[config.mk]
export PLATFORM = ihp-sg13g2
export DESIGN_NAME = trace_buffer_flat
export DESIGN_NICKNAME = d
export VERILOG_FILES = /design/src/rtl/trace_buffer_if.sv /design/src/rtl/trace_buffer.sv /design/src/flat_wrapper.sv
export SDC_FILE = /design/constraint.sdc
export NUM_CORES = 1
export LEC_CHECK = 0
export BUFFER_PORTS_ARGS = -buffer_cell sg13g2_buf_4
export CORE_MARGIN = 25
export CORE_UTILIZATION = 60
export DETAILED_ROUTE_END_ITERATION = 6
export PLACE_DENSITY = 0.82
export SLEW_MARGIN = 20
export SYNTH_ARGS = -nofsm -noshare
export SYNTH_HDL_FRONTEND = slang
export SYNTH_SLANG_ARGS = --single-unit
[constraint.sdc]
create_clock -name ACLK -period 2.03 [get_ports ACLK]
set_input_delay 0.1015 -clock ACLK [delete_from_list [all_inputs] [get_ports ACLK]]
set_output_delay 0.1015 -clock ACLK [all_outputs]
set_load 0.005 [all_outputs]
[src/rtl/trace_buffer_if.sv]
// ============================================================================
// trace_buffer_if: pipeline trace input bus and readout handshake bundle
// Rev 1.0
// ============================================================================
`default_nettype none

interface trace_buffer_if #(
  parameter int NCH  = 5,
  parameter int XLEN = 32,
  parameter int TS_W = 16
);
  typedef struct packed {
    logic [XLEN-1:0] pc;
    logic [31:0]     inst;
  } tracer_bus_t;

  tracer_bus_t [NCH-1:0] trace_i;
  logic [NCH-1:0]        trace_valid_i;
  logic                  rd_valid_o;
  logic                  rd_ready_i;
  logic [XLEN-1:0]       rd_pc_o;
  logic [31:0]           rd_inst_o;
  logic [TS_W-1:0]       rd_ts_o;

  modport master (
    output trace_i, trace_valid_i, rd_ready_i,
    input  rd_valid_o, rd_pc_o, rd_inst_o, rd_ts_o
  );

  modport slave (
    input  trace_i, trace_valid_i, rd_ready_i,
    output rd_valid_o, rd_pc_o, rd_inst_o, rd_ts_o
  );
endinterface

`default_nettype wire

[src/rtl/trace_buffer.sv]
// ============================================================================
// trace_buffer: triggered circular capture of one pipeline channel, FIFO readout
// Rev 1.0
// ============================================================================
`default_nettype none

module trace_buffer #(
  parameter int NCH   = 5,
  parameter int DEPTH = 16,
  parameter int TS_W  = 16,
  parameter int XLEN  = 32
) (
  input  logic                     ACLK,
  input  logic                     ARESET,
  trace_buffer_if.slave            bus,
  input  logic                     arm_i,
  input  logic [$clog2(NCH)-1:0]   ch_sel_i,
  input  logic                     trig_en_i,
  input  logic [XLEN-1:0]          trig_pc_i,
  input  logic [$clog2(DEPTH)-1:0] post_cnt_i,
  output logic [1:0]               state_o,
  output logic [$clog2(DEPTH):0]   count_o,
  output logic                     overflow_o
);
  localparam int AW    = $clog2(DEPTH);
  localparam int SW    = $clog2(NCH);
  localparam int ENT_W = TS_W + XLEN + 32;
  localparam logic [AW:0] FULL = (AW+1)'(DEPTH);

  typedef enum logic [1:0] {
    IDLE  = 2'd0,
    ARMED = 2'd1,
    POST  = 2'd2,
    DONE  = 2'd3
  } state_e;

  state_e          state_q, state_d;
  logic [TS_W-1:0] ts_q;
  logic [SW-1:0]   sel_q, sel_d;
  logic [AW-1:0]   rem_q, rem_d;
  logic [AW-1:0]   wr_ptr_q, wr_ptr_d;
  logic [AW:0]     count_q, count_d;
  logic            ovf_q, ovf_d;
  logic [ENT_W-1:0] mem_q [DEPTH];

  logic            w_wr;
  logic            w_sel_valid;
  logic [XLEN-1:0] w_pc;
  logic [31:0]     w_inst;
  logic [AW-1:0]   w_rd_ptr;
  logic            w_rd_valid;

  assign w_sel_valid = (32'(sel_q) < NCH) && bus.trace_valid_i[sel_q];
  assign w_pc        = bus.trace_i[sel_q].pc;
  assign w_inst      = bus.trace_i[sel_q].inst;
  // count never exceeds DEPTH, so the low bits give the oldest slot
  assign w_rd_ptr    = wr_ptr_q - count_q[AW-1:0];
  assign w_rd_valid  = (state_q == DONE) && (count_q != '0);

  always_comb begin
    state_d  = state_q;
    sel_d    = sel_q;
    rem_d    = rem_q;
    wr_ptr_d = wr_ptr_q;
    count_d  = count_q;
    ovf_d    = ovf_q;
    w_wr     = 1'b0;
    if (arm_i) begin
      state_d  = ARMED;
      sel_d    = ch_sel_i;
      rem_d    = post_cnt_i;
      wr_ptr_d = '0;
      count_d  = '0;
      ovf_d    = 1'b0;
    end else begin
      unique case (state_q)
        ARMED, POST: begin
          if (w_sel_valid) begin
            w_wr     = 1'b1;
            wr_ptr_d = wr_ptr_q + AW'(1);
            if (count_q == FULL) ovf_d = 1'b1;
            else                 count_d = count_q + (AW+1)'(1);
            if (state_q == ARMED) begin
              if (!trig_en_i || (w_pc == trig_pc_i))
                state_d = (rem_q == '0) ? DONE : POST;
            end else begin
              rem_d = rem_q - AW'(1);
              if (rem_q == AW'(1)) state_d = DONE;
            end
          end
        end
        DONE: begin
          if (w_rd_valid && bus.rd_ready_i) begin
            count_d = count_q - (AW+1)'(1);
            if (count_q == (AW+1)'(1)) state_d = IDLE;
          end
        end
        default: ;
      endcase
    end
  end

  always_ff @(posedge ACLK or posedge ARESET) begin
    if (ARESET) begin
      state_q  <= IDLE;
      ts_q     <= '0;
      sel_q    <= '0;
      rem_q    <= '0;
      wr_ptr_q <= '0;
      count_q  <= '0;
      ovf_q    <= 1'b0;
    end else begin
      state_q  <= state_d;
      ts_q     <= ts_q + TS_W'(1);
      sel_q    <= sel_d;
      rem_q    <= rem_d;
      wr_ptr_q <= wr_ptr_d;
      count_q  <= count_d;
      ovf_q    <= ovf_d;
    end
  end

  // Entry storage is deliberately not reset; stale slots are hidden by count
  always_ff @(posedge ACLK) begin
    if (w_wr) mem_q[wr_ptr_q] <= {ts_q, w_pc, w_inst};
  end

  assign {bus.rd_ts_o, bus.rd_pc_o, bus.rd_inst_o} = w_rd_valid ? mem_q[w_rd_ptr] : '0;
  assign bus.rd_valid_o = w_rd_valid;
  assign state_o        = state_q;
  assign count_o        = count_q;
  assign overflow_o     = ovf_q;
endmodule

`default_nettype wire

[src/flat_wrapper.sv]
// flat-port wrapper written by rule: the top's interface ports become plain ports
module trace_buffer_flat 
#(
  parameter int NCH   = 5,
  parameter int DEPTH = 16,
  parameter int TS_W  = 16,
  parameter int XLEN  = 32
)
  (ACLK, ARESET, arm_i, ch_sel_i, trig_en_i, trig_pc_i, post_cnt_i, state_o, count_o, overflow_o, bus_trace_i, bus_trace_valid_i, bus_rd_ready_i, bus_rd_valid_o, bus_rd_pc_o, bus_rd_inst_o, bus_rd_ts_o);
  trace_buffer_if #(.NCH(NCH), .XLEN(XLEN), .TS_W(TS_W)) bus_i ();
  input  logic ACLK;
  input  logic ARESET;
  input  logic arm_i;
  input  logic [$clog2(NCH)-1:0] ch_sel_i;
  input  logic trig_en_i;
  input  logic [XLEN-1:0] trig_pc_i;
  input  logic [$clog2(DEPTH)-1:0] post_cnt_i;
  output logic [1:0] state_o;
  output logic [$clog2(DEPTH):0] count_o;
  output logic overflow_o;
  input wire logic [$bits(bus_i.trace_i)-1:0] bus_trace_i;
  input wire logic [$bits(bus_i.trace_valid_i)-1:0] bus_trace_valid_i;
  input wire logic [$bits(bus_i.rd_ready_i)-1:0] bus_rd_ready_i;
  output wire logic [$bits(bus_i.rd_valid_o)-1:0] bus_rd_valid_o;
  output wire logic [$bits(bus_i.rd_pc_o)-1:0] bus_rd_pc_o;
  output wire logic [$bits(bus_i.rd_inst_o)-1:0] bus_rd_inst_o;
  output wire logic [$bits(bus_i.rd_ts_o)-1:0] bus_rd_ts_o;
  assign bus_i.trace_i = bus_trace_i;
  assign bus_i.trace_valid_i = bus_trace_valid_i;
  assign bus_i.rd_ready_i = bus_rd_ready_i;
  assign bus_rd_valid_o = bus_i.rd_valid_o;
  assign bus_rd_pc_o = bus_i.rd_pc_o;
  assign bus_rd_inst_o = bus_i.rd_inst_o;
  assign bus_rd_ts_o = bus_i.rd_ts_o;
  trace_buffer #(.NCH(NCH), .DEPTH(DEPTH), .TS_W(TS_W), .XLEN(XLEN)) u_core (.ACLK(ACLK), .ARESET(ARESET), .bus(bus_i), .arm_i(arm_i), .ch_sel_i(ch_sel_i), .trig_en_i(trig_en_i), .trig_pc_i(trig_pc_i), .post_cnt_i(post_cnt_i), .state_o(state_o), .count_o(count_o), .overflow_o(overflow_o));
endmodule
==> run summary, run 1 <==
LOGIC SYNTHESIS
--------------------------------------------------------------------------------
Post-synthesis register bit count                                           1315
Number of distinct library cells after synthesis                              39
Dominant combinational cell family by area after synthesis          multiplexers
Dominant synthesized flop cell                                      sg13g2_dfrbpq_1
Cell area after synthesis                                            119000 um^2
Yosys warning total                                                            1
Fraction of synthesized cell area in xor and xnor cells                  0.00573
Synthesized-area fraction occupied by and/or/nand/nor cells               0.0949
Portion of netlist area occupied by mux cells                              0.187
Post-Syn Instances                                                          5534
Share of the synthesized area in compound gates (AO/OA/AOI/OAI)           0.0992
Part of the Yosys area used for sequential elements                        0.541
Average instance area after synthesis                                  21.5 um^2

FINAL LAYOUT
--------------------------------------------------------------------------------
Post-route cell area                                                 155000 um^2
Most used cells in the layout excluding fill and tap cells          sg13g2_dfrbpq_1, sg13g2_tiehi, sg13g2_a21oi_1
Final core occ                                                             0.790
Leading cell type in the layout, fill and taps excluded             sg13g2_dfrbpq_1
Final-stage net count                                                       8422
Diodes inserted                                                                0
Layout filler cell count                                                    6126
Fraction of layout cells with a size suffix above 1                        0.180
Area delta synth->final                                                    30.4%

STA
--------------------------------------------------------------------------------
Final Slew Violations                                                          0
Max-slew headroom                                                          0.775
Worst setup margin                                                     -0.158 ns
Setup repair after global routing missed its margin                         true
Total of endpoints with negative setup slack in the final report              90
Total count of hold-check failures in the final report                         0
Final Hold Slack                                                        0.107 ns
Maximum operating frequency                                              457 MHz
Pins over their fanout limit                                                   1
Share of the clock period used by the worst path after layout               1.08
Max Clock Skew                                                         0.0215 ns
Post-layout minimum cycle time                                           2.19 ns
Transition time of the tightest slew-check pin                          0.564 ns

POWER
--------------------------------------------------------------------------------
Power Density                                                        642 nW/um^2
Pleak                                                                    4200 nW
Peak VDD IR                                                             0.0363 V

DIE
--------------------------------------------------------------------------------
Number of top-level pins                                                     458
Well-tap cell count                                                            0
Die Footprint                                                        246000 um^2
Initial cell density of the core                                           0.605
Die extent in x                                                           496 um
Number of rows created at floorplan                                          117
Floorplan die height                                                      496 um
Core area                                                            197000 um^2

CRITICAL PATH
--------------------------------------------------------------------------------
Worst Setup Start Kind                                                      flop
Maximum net fanout on the critical path                                        8
Endpoint type of the worst setup path                               primary output
Required time of the critical path                                       1.93 ns
Arrival time at the worst endpoint                                       2.09 ns
Crit Path Category                                                  flop to primary output
WP buf/inv                                                                     5
Cells along the critical path                                       nor2b_2, xnor2_1, buf_8, buf_16, buf_16, buf_1, mux4_1, mux4_1, and2_1, buf_4
Worst-case register-to-register setup slack                             -0.07 ns
Cell with the largest stage delay on the worst path                 sg13g2_mux4_1
Cell family with most CP delay                                      buffers and inverters
Critical path's largest stage delay                                      0.26 ns

DRT
--------------------------------------------------------------------------------
Number of remaining DRC errors                                                 0
Mean number of vias per cell                                                7.10
Initial DRC count                                                           5895
Number of iterations in the first detailed-routing pass                        5
Post-Route WL                                                          337000 um
Number of nets with antenna violations after detailed routing                  0
Mean routed wirelength per cell                                          41.8 um
Total number of vias                                                       57233

GLOBAL ROUTING
--------------------------------------------------------------------------------
Global-route wire length before repair                                 455000 um
Pin count of the biggest net entering global routing                          17
Number of antenna violations at the first check in global routing              0
Via count of the first global-routing pass                                 53770
Total global routing track utilization                                     0.161
Final global-route overflow total                                              0

CLOCKING
--------------------------------------------------------------------------------
Inserted Clock Buffers                                                       214
Buffer type at the clock tree root                                  sg13g2_buf_16
Clock-pin slew on the worst setup and hold paths                         0.03 ns
H-Tree Level Count                                                             5
Clock tree sinks                                                            1315
Clock tree from TritonCTS                                                  built
Number of buffers on the longest clock path                                    4
Later-pin clock latency in the skew report                               0.43 ns

PLACED DESIGN
--------------------------------------------------------------------------------
Cell Area, Placed                                                    140000 um^2
Setup slack at placement                                               -0.461 ns
Count of input and output buffers                                            457
Estimated wirelength of the detail-placed design                       205000 um
Final GP Congestion                                                        0.595

JOB
--------------------------------------------------------------------------------
Number of maximum-capacitance violations                                       0

OUTCOME
--------------------------------------------------------------------------------
Violated checks                                                     max-fanout violations, negative setup slack
Outcome                                                             finished, violations left

WORST HOLD PATH
--------------------------------------------------------------------------------
Hold/Removal Path Class                                             primary input to flop

state kept, by name, summed over array words and instances (netlist names):
| register | cells |
|---|---|
| u_core.sel_q | 3 |
| u_core.overflow_o | 1 |
| u_core.count_o | 5 |
| u_core.state_o | 2 |
| u_core.rem_q | 4 |
| u_core.mem_q | 1280 |
| u_core.wr_ptr_q | 4 |
| u_core.ts_q | 16 |
cell families (layout without fill, tap and decap cells):
family,Yosys count,after routing
buffers and inverters,668,1912
AOI/OAI and AO/OA,1274,1274
muxes,770,770
other,1,1280
xor gates and xnor gates,47,47
DFF,1315,1315
and+or+nand+nor,1459,1459
cell type report:
cell class / count / area [um^2] / area share
Multi-Input combinational cell: 3550 / 46200 / 0.297
Sequential cell: 1315 / 64400 / 0.415
Tie cell: 1280 / 9290 / 0.0598
Timing Repair Buffer: 1658 / 25300 / 0.163
Clock buffer: 220 / 9980 / 0.0642
Inverter: 34 / 191 / 0.00123
Yosys cell counts, types with 3 or more instances:
master           count  area (um^2)
sg13g2_inv_1        32          174
sg13g2_nor3_1       20          181
sg13g2_nand2b_1     32          290
sg13g2_buf_2       205         1860
sg13g2_xnor2_1      35          508
sg13g2_mux2_1      356         6460
sg13g2_nand4_1       8         87.1
sg13g2_buf_16       15          680
sg13g2_nor2_2        3         32.7
sg13g2_nor2_1      590         4280
sg13g2_and2_1       99          898
sg13g2_dfrbpq_1   1315        64400
sg13g2_a22oi_1      75          814
sg13g2_a21oi_1     607         5510
sg13g2_buf_8       133         3140
sg13g2_nand2_1     586         4250
sg13g2_nor2b_1      28          254
sg13g2_o21ai_1     566         5130
sg13g2_mux4_1      414        15800
sg13g2_xor2_1       12          174
sg13g2_nor4_1        6         65.3
sg13g2_and3_1       13          165
sg13g2_or2_1         9         81.6
sg13g2_nand3_1      41          372
sg13g2_buf_1       174         1260
sg13g2_or4_1         5         72.6
sg13g2_a21o_1       10          127
sg13g2_buf_4       107         1550
sg13g2_a221oi_1     16          232
sg13g2_nand3b_1      9          114
path summary, 6_finish.rpt:
kind,start,end,cells after the start
worst max-delay path,u_core.count_o[0],bus_rd_inst_o[13],10
worst min-delay path,bus_trace_i[81],u_core.mem_q[5][17],6
worst max register to register,u_core.sel_q[0],u_core.mem_q[0][58],15
worst min register to register,u_core.mem_q[3][50],u_core.mem_q[3][50],2
max in group asynchronous,ARESET,u_core.ts_q[15],3
min in group asynchronous,ARESET,u_core.wr_ptr_q[0],2
worst reg2reg max path: stages (launching register included):
cell and delay, ns:
sg13g2_dfrbpq_1 0.18, sg13g2_buf_8 0.09, sg13g2_nor2b_2 0.11, sg13g2_a221oi_1 0.11
sg13g2_nor3_2 0.23, sg13g2_nor2b_2 0.21, sg13g2_nand2b_2 0.09, sg13g2_buf_4 0.10
sg13g2_nor4_2 0.08, sg13g2_buf_2 0.13, sg13g2_buf_8 0.10, sg13g2_buf_8 0.08
sg13g2_buf_8 0.09, sg13g2_buf_8 0.10, sg13g2_nor2_1 0.04, sg13g2_a21oi_1 0.18
routing by layer:
metal   part of all wire  wire length [um]  up-vias  track usage
Metal1                 -                 -    24852            -
Metal2              0.51            171000    28023        0.420
Metal4              0.11             38200      103       0.0183
Metal5            0.0025               844        -     0.000497
Metal3              0.38            127000     4255        0.224
through the flow:
| stage | cells | total power, mW | TNS (ns) |
|---|---|---|---|
| 2_1_floorplan | 6813 | 60.6 | 0 |
| 3_3_place_gp | 7700 | 67.0 | -1.47 |
| 3_5_place_dp | 7705 | 67.4 | -32.65 |
| 4_1_cts | 7995 | 96.9 | -5.18 |
| 5_1_grt | 8057 | 101 | -24.15 |
| 6_report | 8057 | 99.7 | -4.90 |
report_power, final:
group | internal (mW) | switching (mW)
clock | 15.8 | 8.47
combinational | 22.6 | 12.8
sequential | 38.8 | 1.25
total | 77.2 | 22.5
what timing repair did:
action | in CTS | in global routing
setup buffers | 52 | 69
hold buffers | 20 | 2
cloned | 0 | 0
endpoints found under the setup margin | 671 | 659
gates resized for setup | 359 | 162
pin swaps | 24 | 44
hold endpoints to repair | 13 | 1
Note: power is estimated with default switching activity, not from simulation.
==> inputs of run 2 (changes only) <==
CORE_ASPECT_RATIO = 0.6   (was default)
PLACE_DENSITY = 0.83   (was 0.82)
==> run 2 against run 1 <==
Against the previous run:
- the flow still finishes with violations (max-fanout violations, negative setup slack)
- count of clock-buffer cells in the layout unchanged
- utilization rose by 0.40 points
- sequential power barely moved
- power down 0.13%
- worst setup slack better by 0.027 ns
- sequential share of layout area increased by 0.070 points
- via count decreased by 0.24%
- first-iteration DRC count fell by 3.5%
- worst hold slack gained 0.019 ns
- highest routed layer unchanged
- flip-flop and latch count unchanged
==> run summary, run 2 (synthesized netlist as in run 1, its figures left out) <==
FINAL LAYOUT
--------------------------------------------------------------------------------
Number of flip-flops under the largest register name                        1280   unchanged
Final-stage net count                                                       8386   -0.43%
Most used cells in the layout excluding fill and tap cells          sg13g2_dfrbpq_1, sg13g2_tiehi, sg13g2_buf_4
Register Area                                                         64400 um^2   about the same
Fraction of layout cells with a size suffix above 1                        0.183   +0.00318
Leading cell type in the layout, fill and taps excluded             sg13g2_dfrbpq_1
Layout filler cell count                                                    6137   +0.18%
Diodes inserted                                                                0   unchanged
Combined area of the multi-input logic cells                          46200 um^2   about the same
Register name with the most flops                                   u_core.mem_q
Area delta synth->final                                                    30.2%

CLOCKING
--------------------------------------------------------------------------------
Buffer type at the clock tree root                                  sg13g2_buf_16
Clock-pin slew on the worst setup and hold paths                         0.03 ns   about the same
Clock tree from TritonCTS                                                  built
Later-pin clock latency in the skew report                               0.45 ns   +0.02 ns
Clock tree sinks                                                            1315   unchanged
Number of buffers on the longest clock path                                    4   unchanged
H-Tree Level Count                                                             5   unchanged
Inserted Clock Buffers                                                       214   unchanged

PLACED DESIGN
--------------------------------------------------------------------------------
Final GP Congestion                                                        0.572   -4.0%
Estimated wirelength of the detail-placed design                       236000 um   +15%
Count of input and output buffers                                            457   unchanged

STA
--------------------------------------------------------------------------------
Pins over their fanout limit                                                   1   unchanged
Transition time of the tightest slew-check pin                          0.547 ns   -0.0167 ns
Setup repair after global routing missed its margin                         true
Total negative setup slack                                              -3.88 ns   +1.02 ns
Share of the clock period used by the worst path after layout               1.06   -0.0135
Maximum operating frequency                                              463 MHz   +1.3%
Max Clock Skew                                                         0.0271 ns   +0.00551 ns
Post-layout minimum cycle time                                           2.16 ns   -0.0274 ns
Total of endpoints with negative setup slack in the final report             123   +37%
Worst setup margin                                                     -0.130 ns   +0.0274 ns
Final Slew Violations                                                          0   unchanged
Max-slew headroom                                                          0.782   +0.00667
Final Hold Slack                                                        0.126 ns   +0.0193 ns
Total count of hold-check failures in the final report                         0   unchanged

DRT
--------------------------------------------------------------------------------
Number of iterations in the first detailed-routing pass                        5   unchanged
Mean number of vias per cell                                                7.12   +0.21%
Post-Route WL                                                          357000 um   +5.8%
Initial DRC count                                                           5686   -3.5%
Number of nets with antenna violations after detailed routing                  0   unchanged
Total number of vias                                                       57096   -0.24%
Number of remaining DRC errors                                                 0   unchanged
Mean routed wirelength per cell                                          44.5 um   +6.3%

DIE
--------------------------------------------------------------------------------
Number of rows created at floorplan                                           90   -23%
Initial cell density of the core                                           0.610   +0.00410
Core area                                                            195000 um^2   -0.67%
Die Footprint                                                        247000 um^2   +0.60%
Number of top-level pins                                                     458   unchanged
Die extent in x                                                           625 um   +26%
Well-tap cell count                                                            0   unchanged
Floorplan die height                                                      395 um   -20%

CRITICAL PATH
--------------------------------------------------------------------------------
Cells along the critical path                                       buf_8, mux2_1, a221oi_1, nor3_2, buf_2, nor2b_2, buf_1, nand2b_2, nor4_2, buf_4, buf_8, buf_8, nor2_1, a21oi_1
Crit path capture                                                   u_core.mem_q[0][7]
Worst path depth                                                              14   +4
Worst-case register-to-register setup slack                             -0.13 ns   -0.06 ns
Worst Setup Start Kind                                                      flop
Endpoint type of the worst setup path                                       flop
WP buf/inv                                                                     6   +1
Crit path top cell by count                                         sg13g2_buf_8
Critical Path Source                                                u_core.sel_q[2]
Launching point of the worst reg2reg path                           u_core.sel_q[2]
Critical path's largest stage delay                                      0.21 ns   -0.05 ns
Maximum net fanout on the critical path                                        8   unchanged
Required time of the critical path                                       2.31 ns   +0.38 ns
Number of cell instances on the worst register-to-register path               14   -1
Cell with the largest stage delay on the worst path                 sg13g2_dfrbpq_2
End of the worst register-to-register path                          u_core.mem_q[0][7]
Cell family with most CP delay                                      buffers and inverters
Crit Path Category                                                  flop to flop
Arrival time at the worst endpoint                                       2.44 ns   +0.35 ns

GLOBAL ROUTING
--------------------------------------------------------------------------------
Total global routing track utilization                                     0.168   +0.00780
Final global-route overflow total                                              0   unchanged
Via count of the first global-routing pass                                 53838   +0.13%
Number of antenna violations at the first check in global routing              1   +1
Global-route wire length before repair                                 472000 um   +3.8%
Pin count of the biggest net entering global routing                          17   unchanged

POWER
--------------------------------------------------------------------------------
Peak VDD IR                                                             0.0151 V   -59%
Pleak                                                                    4120 nW   -2.0%
Power Density                                                        642 nW/um^2   about the same

JOB
--------------------------------------------------------------------------------
Number of maximum-capacitance violations                                       0   unchanged

WORST HOLD PATH
--------------------------------------------------------------------------------
Hold/Removal Path Class                                             primary input to flop

OUTCOME
--------------------------------------------------------------------------------
Violated checks                                                     max-fanout violations, negative setup slack
Outcome                                                             finished, violations left

-- run 2: worst min-delay path by stage --
stage | startpoint | endpoint | slack [ns] | cells after the start
after global routing | bus_trace_i[290] | u_core.mem_q[14][34] | 0.05 | 5
after floorplan | ch_sel_i[0] | u_core.sel_q[0] | 0.20 | 2
final | bus_trace_i[92] | u_core.mem_q[15][28] | 0.13 | 5
after global placement | u_core.mem_q[11][27] | u_core.mem_q[11][27] | 0.27 | 2
after CTS | bus_trace_i[87] | u_core.mem_q[13][23] | 0.004 | 6
after detailed placement | u_core.mem_q[10][31] | u_core.mem_q[10][31] | 0.28 | 2
-- run 2: layout make-up --
class,count,area share
multi-input cells,3550,0.298
tie cells,1280,0.0599
clock buffers,220,0.0643
repair buffers,1622,0.161
inverters,34,0.00127
flip-flops and latches,1315,0.415
-- run 2: per-stage QoR --
stage | cells | power, mW | worst slack (ns) | instance area (um^2) | util
4_1_cts | 7966 | 95.3 | -0.0968 | 153000 | 0.782
6_report | 8021 | 99.6 | -0.130 | 155000 | 0.794
2_1_floorplan | 6813 | 60.6 | 0.359 | 128000 | -
3_3_place_gp | 7699 | 67.6 | -0.0984 | 140000 | 0.718
3_5_place_dp | 7701 | 68.1 | -0.168 | 140000 | 0.719
5_1_grt | 8021 | 101 | -0.254 | 155000 | 0.794
-- run 2: routing by layer --
metal / wire [um] / global-route usage
Metal5: 2860 / 0.00369
Metal2: 173000 / 0.417
Metal4: 44400 / 0.0338
Metal3: 136000 / 0.240
-- run 2: worst register-to-register path, stage by stage, from the launching register on --
cell and delay [ns]:
sg13g2_dfrbpq_2 0.21, sg13g2_buf_8 0.10, sg13g2_mux2_1 0.16, sg13g2_a221oi_1 0.13
sg13g2_nor3_2 0.15, sg13g2_buf_2 0.13, sg13g2_nor2b_2 0.13, sg13g2_buf_1 0.11
sg13g2_nand2b_2 0.07, sg13g2_nor4_2 0.20, sg13g2_buf_4 0.19, sg13g2_buf_8 0.11
sg13g2_buf_8 0.09, sg13g2_nor2_1 0.03, sg13g2_a21oi_1 0.18
-- run 2: timing repair --
action	4_1_cts	5_1_grt
hold buffers	14	0
setup endpoints to repair	344	767
pin swaps	25	26
endpoints found under the hold margin	17	0
resized for setup	246	209
setup buffers	32	57
-- run 2: report_power, final --
group / switching (mW) / internal [mW]
clock network: 8.50 / 15.8
logic: 13.1 / 22.1
registers: 1.26 / 38.8
total: 22.8 / 76.8
==> inputs of run 3 (changes only) <==
CTS_BUF_LIST = sg13g2_buf_4   (was default)
REMOVE_ABC_BUFFERS = 1   (was default)
==> run 3 against run 2 <==
Against the previous run:
- die area stayed put
- largest power group unchanged
- first-iteration DRC count is 8.1% lower
- design area hardly changed
- clock power is 52% lower
- power is 13% lower
- via count is 1.1% lower
- critical endpoint is now bus_rd_pc_o[24]
- the run still ends with max-fanout violations, negative setup slack unresolved
- sequential share of layout area hardly changed
- global-route usage is 2.1 points lower
==> run summary, run 3 (synthesized netlist as in run 1, its figures left out) <==
CLOCKING
--------------------------------------------------------------------------------
Clock-pin slew on the worst setup and hold paths                         0.06 ns   +0.03 ns
Clock tree sinks                                                            1315   unchanged
Later-pin clock latency in the skew report                               0.72 ns   +0.27 ns
Inserted Clock Buffers                                                       250   +17%
Number of buffers on the longest clock path                                    4   unchanged
Clock tree from TritonCTS                                                  built
Buffer type at the clock tree root                                  sg13g2_buf_4
H-Tree Level Count                                                             5   unchanged

DRT
--------------------------------------------------------------------------------
Initial DRC count                                                           5223   -8.1%
Number of nets with antenna violations after detailed routing                  0   unchanged
Routed length on Metal4                                                 31200 um   -30%
Total number of vias                                                       56461   -1.1%
Mean routed wirelength per cell                                          38.0 um   -14%
Total length of routed Metal3 wires                                    132000 um   -3.5%
Routed length on Metal2                                                160000 um   -7.4%
Post-Route WL                                                          324000 um   -9.2%
Number of remaining DRC errors                                                 0   unchanged
Mean number of vias per cell                                                6.63   -6.9%
Number of iterations in the first detailed-routing pass                        5   unchanged

DIE
--------------------------------------------------------------------------------
Floorplan die height                                                      395 um   unchanged
Number of rows created at floorplan                                           90   unchanged
Die Footprint                                                        247000 um^2   unchanged
Die extent in x                                                           625 um   unchanged
Number of top-level pins                                                     458   unchanged
Initial cell density of the core                                           0.610   unchanged
Well-tap cell count                                                            0   unchanged
Core area                                                            195000 um^2   unchanged

JOB
--------------------------------------------------------------------------------
Number of maximum-capacitance violations                                       0   unchanged

CRITICAL PATH
--------------------------------------------------------------------------------
Arrival time at the worst endpoint                                       2.34 ns   -0.10 ns
Critical path's largest stage delay                                      0.23 ns   +0.02 ns
Crit Path Category                                                  flop to primary output
Cell with the largest stage delay on the worst path                 sg13g2_mux4_1
Launching point of the worst reg2reg path                           u_core.sel_q[2]
Number of cell instances on the worst register-to-register path               14   unchanged
Endpoint type of the worst setup path                               primary output
Required time of the critical path                                       1.93 ns   -0.38 ns
Critical Path Source                                                u_core.wr_ptr_q[1]
Worst Setup Start Kind                                                      flop
Maximum net fanout on the critical path                                        7   -1
Cells along the critical path                                       xor2_1, xnor2_1, buf_2, buf_16, buf_8, buf_8, buf_16, buf_1, mux4_1, mux4_1, and2_1, buf_4

GLOBAL ROUTING
--------------------------------------------------------------------------------
Number of antenna violations at the first check in global routing              2   +1
Pin count of the biggest net entering global routing                          17   unchanged
Final global-route overflow total                                              0   unchanged
Via count of the first global-routing pass                                 53939   +0.19%
Total global routing track utilization                                     0.148   -0.0209
Global-route wire length before repair                                 428000 um   -9.3%

WORST HOLD PATH
--------------------------------------------------------------------------------
Origin of the worst min-delay path                                  trig_pc_i[21]
Worst Hold Depth                                                               6   +1
Hold/Removal Path Class                                             primary input to flop

FINAL LAYOUT
--------------------------------------------------------------------------------
Fraction of layout cells with a size suffix above 1                        0.185   +0.00132
Most used cells in the layout excluding fill and tap cells          sg13g2_dfrbpq_1, sg13g2_tiehi, sg13g2_buf_4
Register name with the most flops                                   u_core.mem_q
Final-stage net count                                                       8761   +4.5%
Area delta synth->final                                                    30.3%   about the same
Diodes inserted                                                                0   unchanged
Leading cell type in the layout, fill and taps excluded             sg13g2_dfrbpq_1
Post-route cell area                                                 155000 um^2   about the same
Number of flip-flops under the largest register name                        1280   unchanged

PLACED DESIGN
--------------------------------------------------------------------------------
Cell Area, Placed                                                    141000 um^2   +0.32%
Final GP Congestion                                                        0.588   +2.8%
Estimated wirelength of the detail-placed design                       214000 um   -9.7%
Setup slack at placement                                               -0.310 ns   -0.142 ns
Count of input and output buffers                                            457   unchanged

POWER
--------------------------------------------------------------------------------
Power Density                                                        558 nW/um^2   -13%
Pleak                                                                    4000 nW   -3.0%
Peak VDD IR                                                             0.0247 V   +64%
Final Total Pwr                                                          86.7 mW   -13%

STA
--------------------------------------------------------------------------------
Total negative setup slack                                             -25.21 ns   -21.34 ns
Worst setup margin                                                     -0.410 ns   -0.279 ns
Setup repair after global routing missed its margin                         true
Max-slew headroom                                                          0.743   -0.0386
Maximum operating frequency                                              410 MHz   -11%
Total count of hold-check failures in the final report                         0   unchanged
Transition time of the tightest slew-check pin                          0.644 ns   +0.0969 ns
Share of the clock period used by the worst path after layout               1.20   +0.138
Total of endpoints with negative setup slack in the final report             111   -9.8%
Post-layout minimum cycle time                                           2.44 ns   +0.279 ns
Pins over their fanout limit                                                   1   unchanged
Final Slew Violations                                                          0   unchanged
Max Clock Skew                                                         0.0453 ns   +0.0182 ns

OUTCOME
--------------------------------------------------------------------------------
Outcome                                                             finished, violations left
Violated checks                                                     max-fanout violations, negative setup slack

run 3: layout make-up:
cell class | count | area [um^2]
clock inverters | 117 | 689
inverters | 34 | 201
flip-flops and latches | 1315 | 64400
repair buffers | 1961 | 30700
fillers | 6373 | 40200
clock buffers | 259 | 3760
multi-input cells | 3550 | 46200
tie cells | 1280 | 9290
run 3: worst max-delay path: cells and delay by family (launching register included):
kind	cells	cell delay [ns]
simple gates	1	0.10
flops	1	0.21
mux	2	0.40
buf+inv	7	0.66
xor+xnor	2	0.26
run 3: what timing repair did:
action / CTS / global route
gates cloned: 0 / 0
pin swaps: 28 / 30
endpoints found under the setup margin: 126 / 711
endpoints found under the hold margin: 748 / 67
hold buffers: 258 / 30
gates resized for setup: 275 / 280
setup buffers: 25 / 91
run 3: per-stage QoR:
stage	utilization	hold WS [ns]	std cells
final	0.794	0.0354	8516
after global routing	0.794	-0.0112	8516
after detailed placement	0.721	0.275	7747
after CTS	0.777	0.000265	8405
after floorplan	-	0.154	6179
after global placement	0.721	0.270	7744
run 3: layer usage:
layer	share of wire	vias to the layer above	global-route usage
Metal1	-	25609	-
Metal2	0.49	27082	0.362
Metal3	0.41	3671	0.230
Metal4	0.096	99	0.0133
Metal5	0.0022	-	0
run 3: where the power goes:
group          internal, mW  switching (mW)  total (mW)
Combinational          22.7            12.6        35.2
Sequential             38.6            1.17        39.7
Clock                  4.91            6.76        11.7
run 3: path summary, 6_finish.rpt:
kind / to / slack (ns)
max: bus_rd_pc_o[24] / -0.41
min: u_core.state_o[1] / 0.04
max reg2reg: u_core.state_o[0] / -0.18
min reg2reg: u_core.mem_q[3][0] / 0.29
max in group asynchronous: u_core.rem_q[3] / 1.32
min in group asynchronous: u_core.ts_q[14] / 0.36
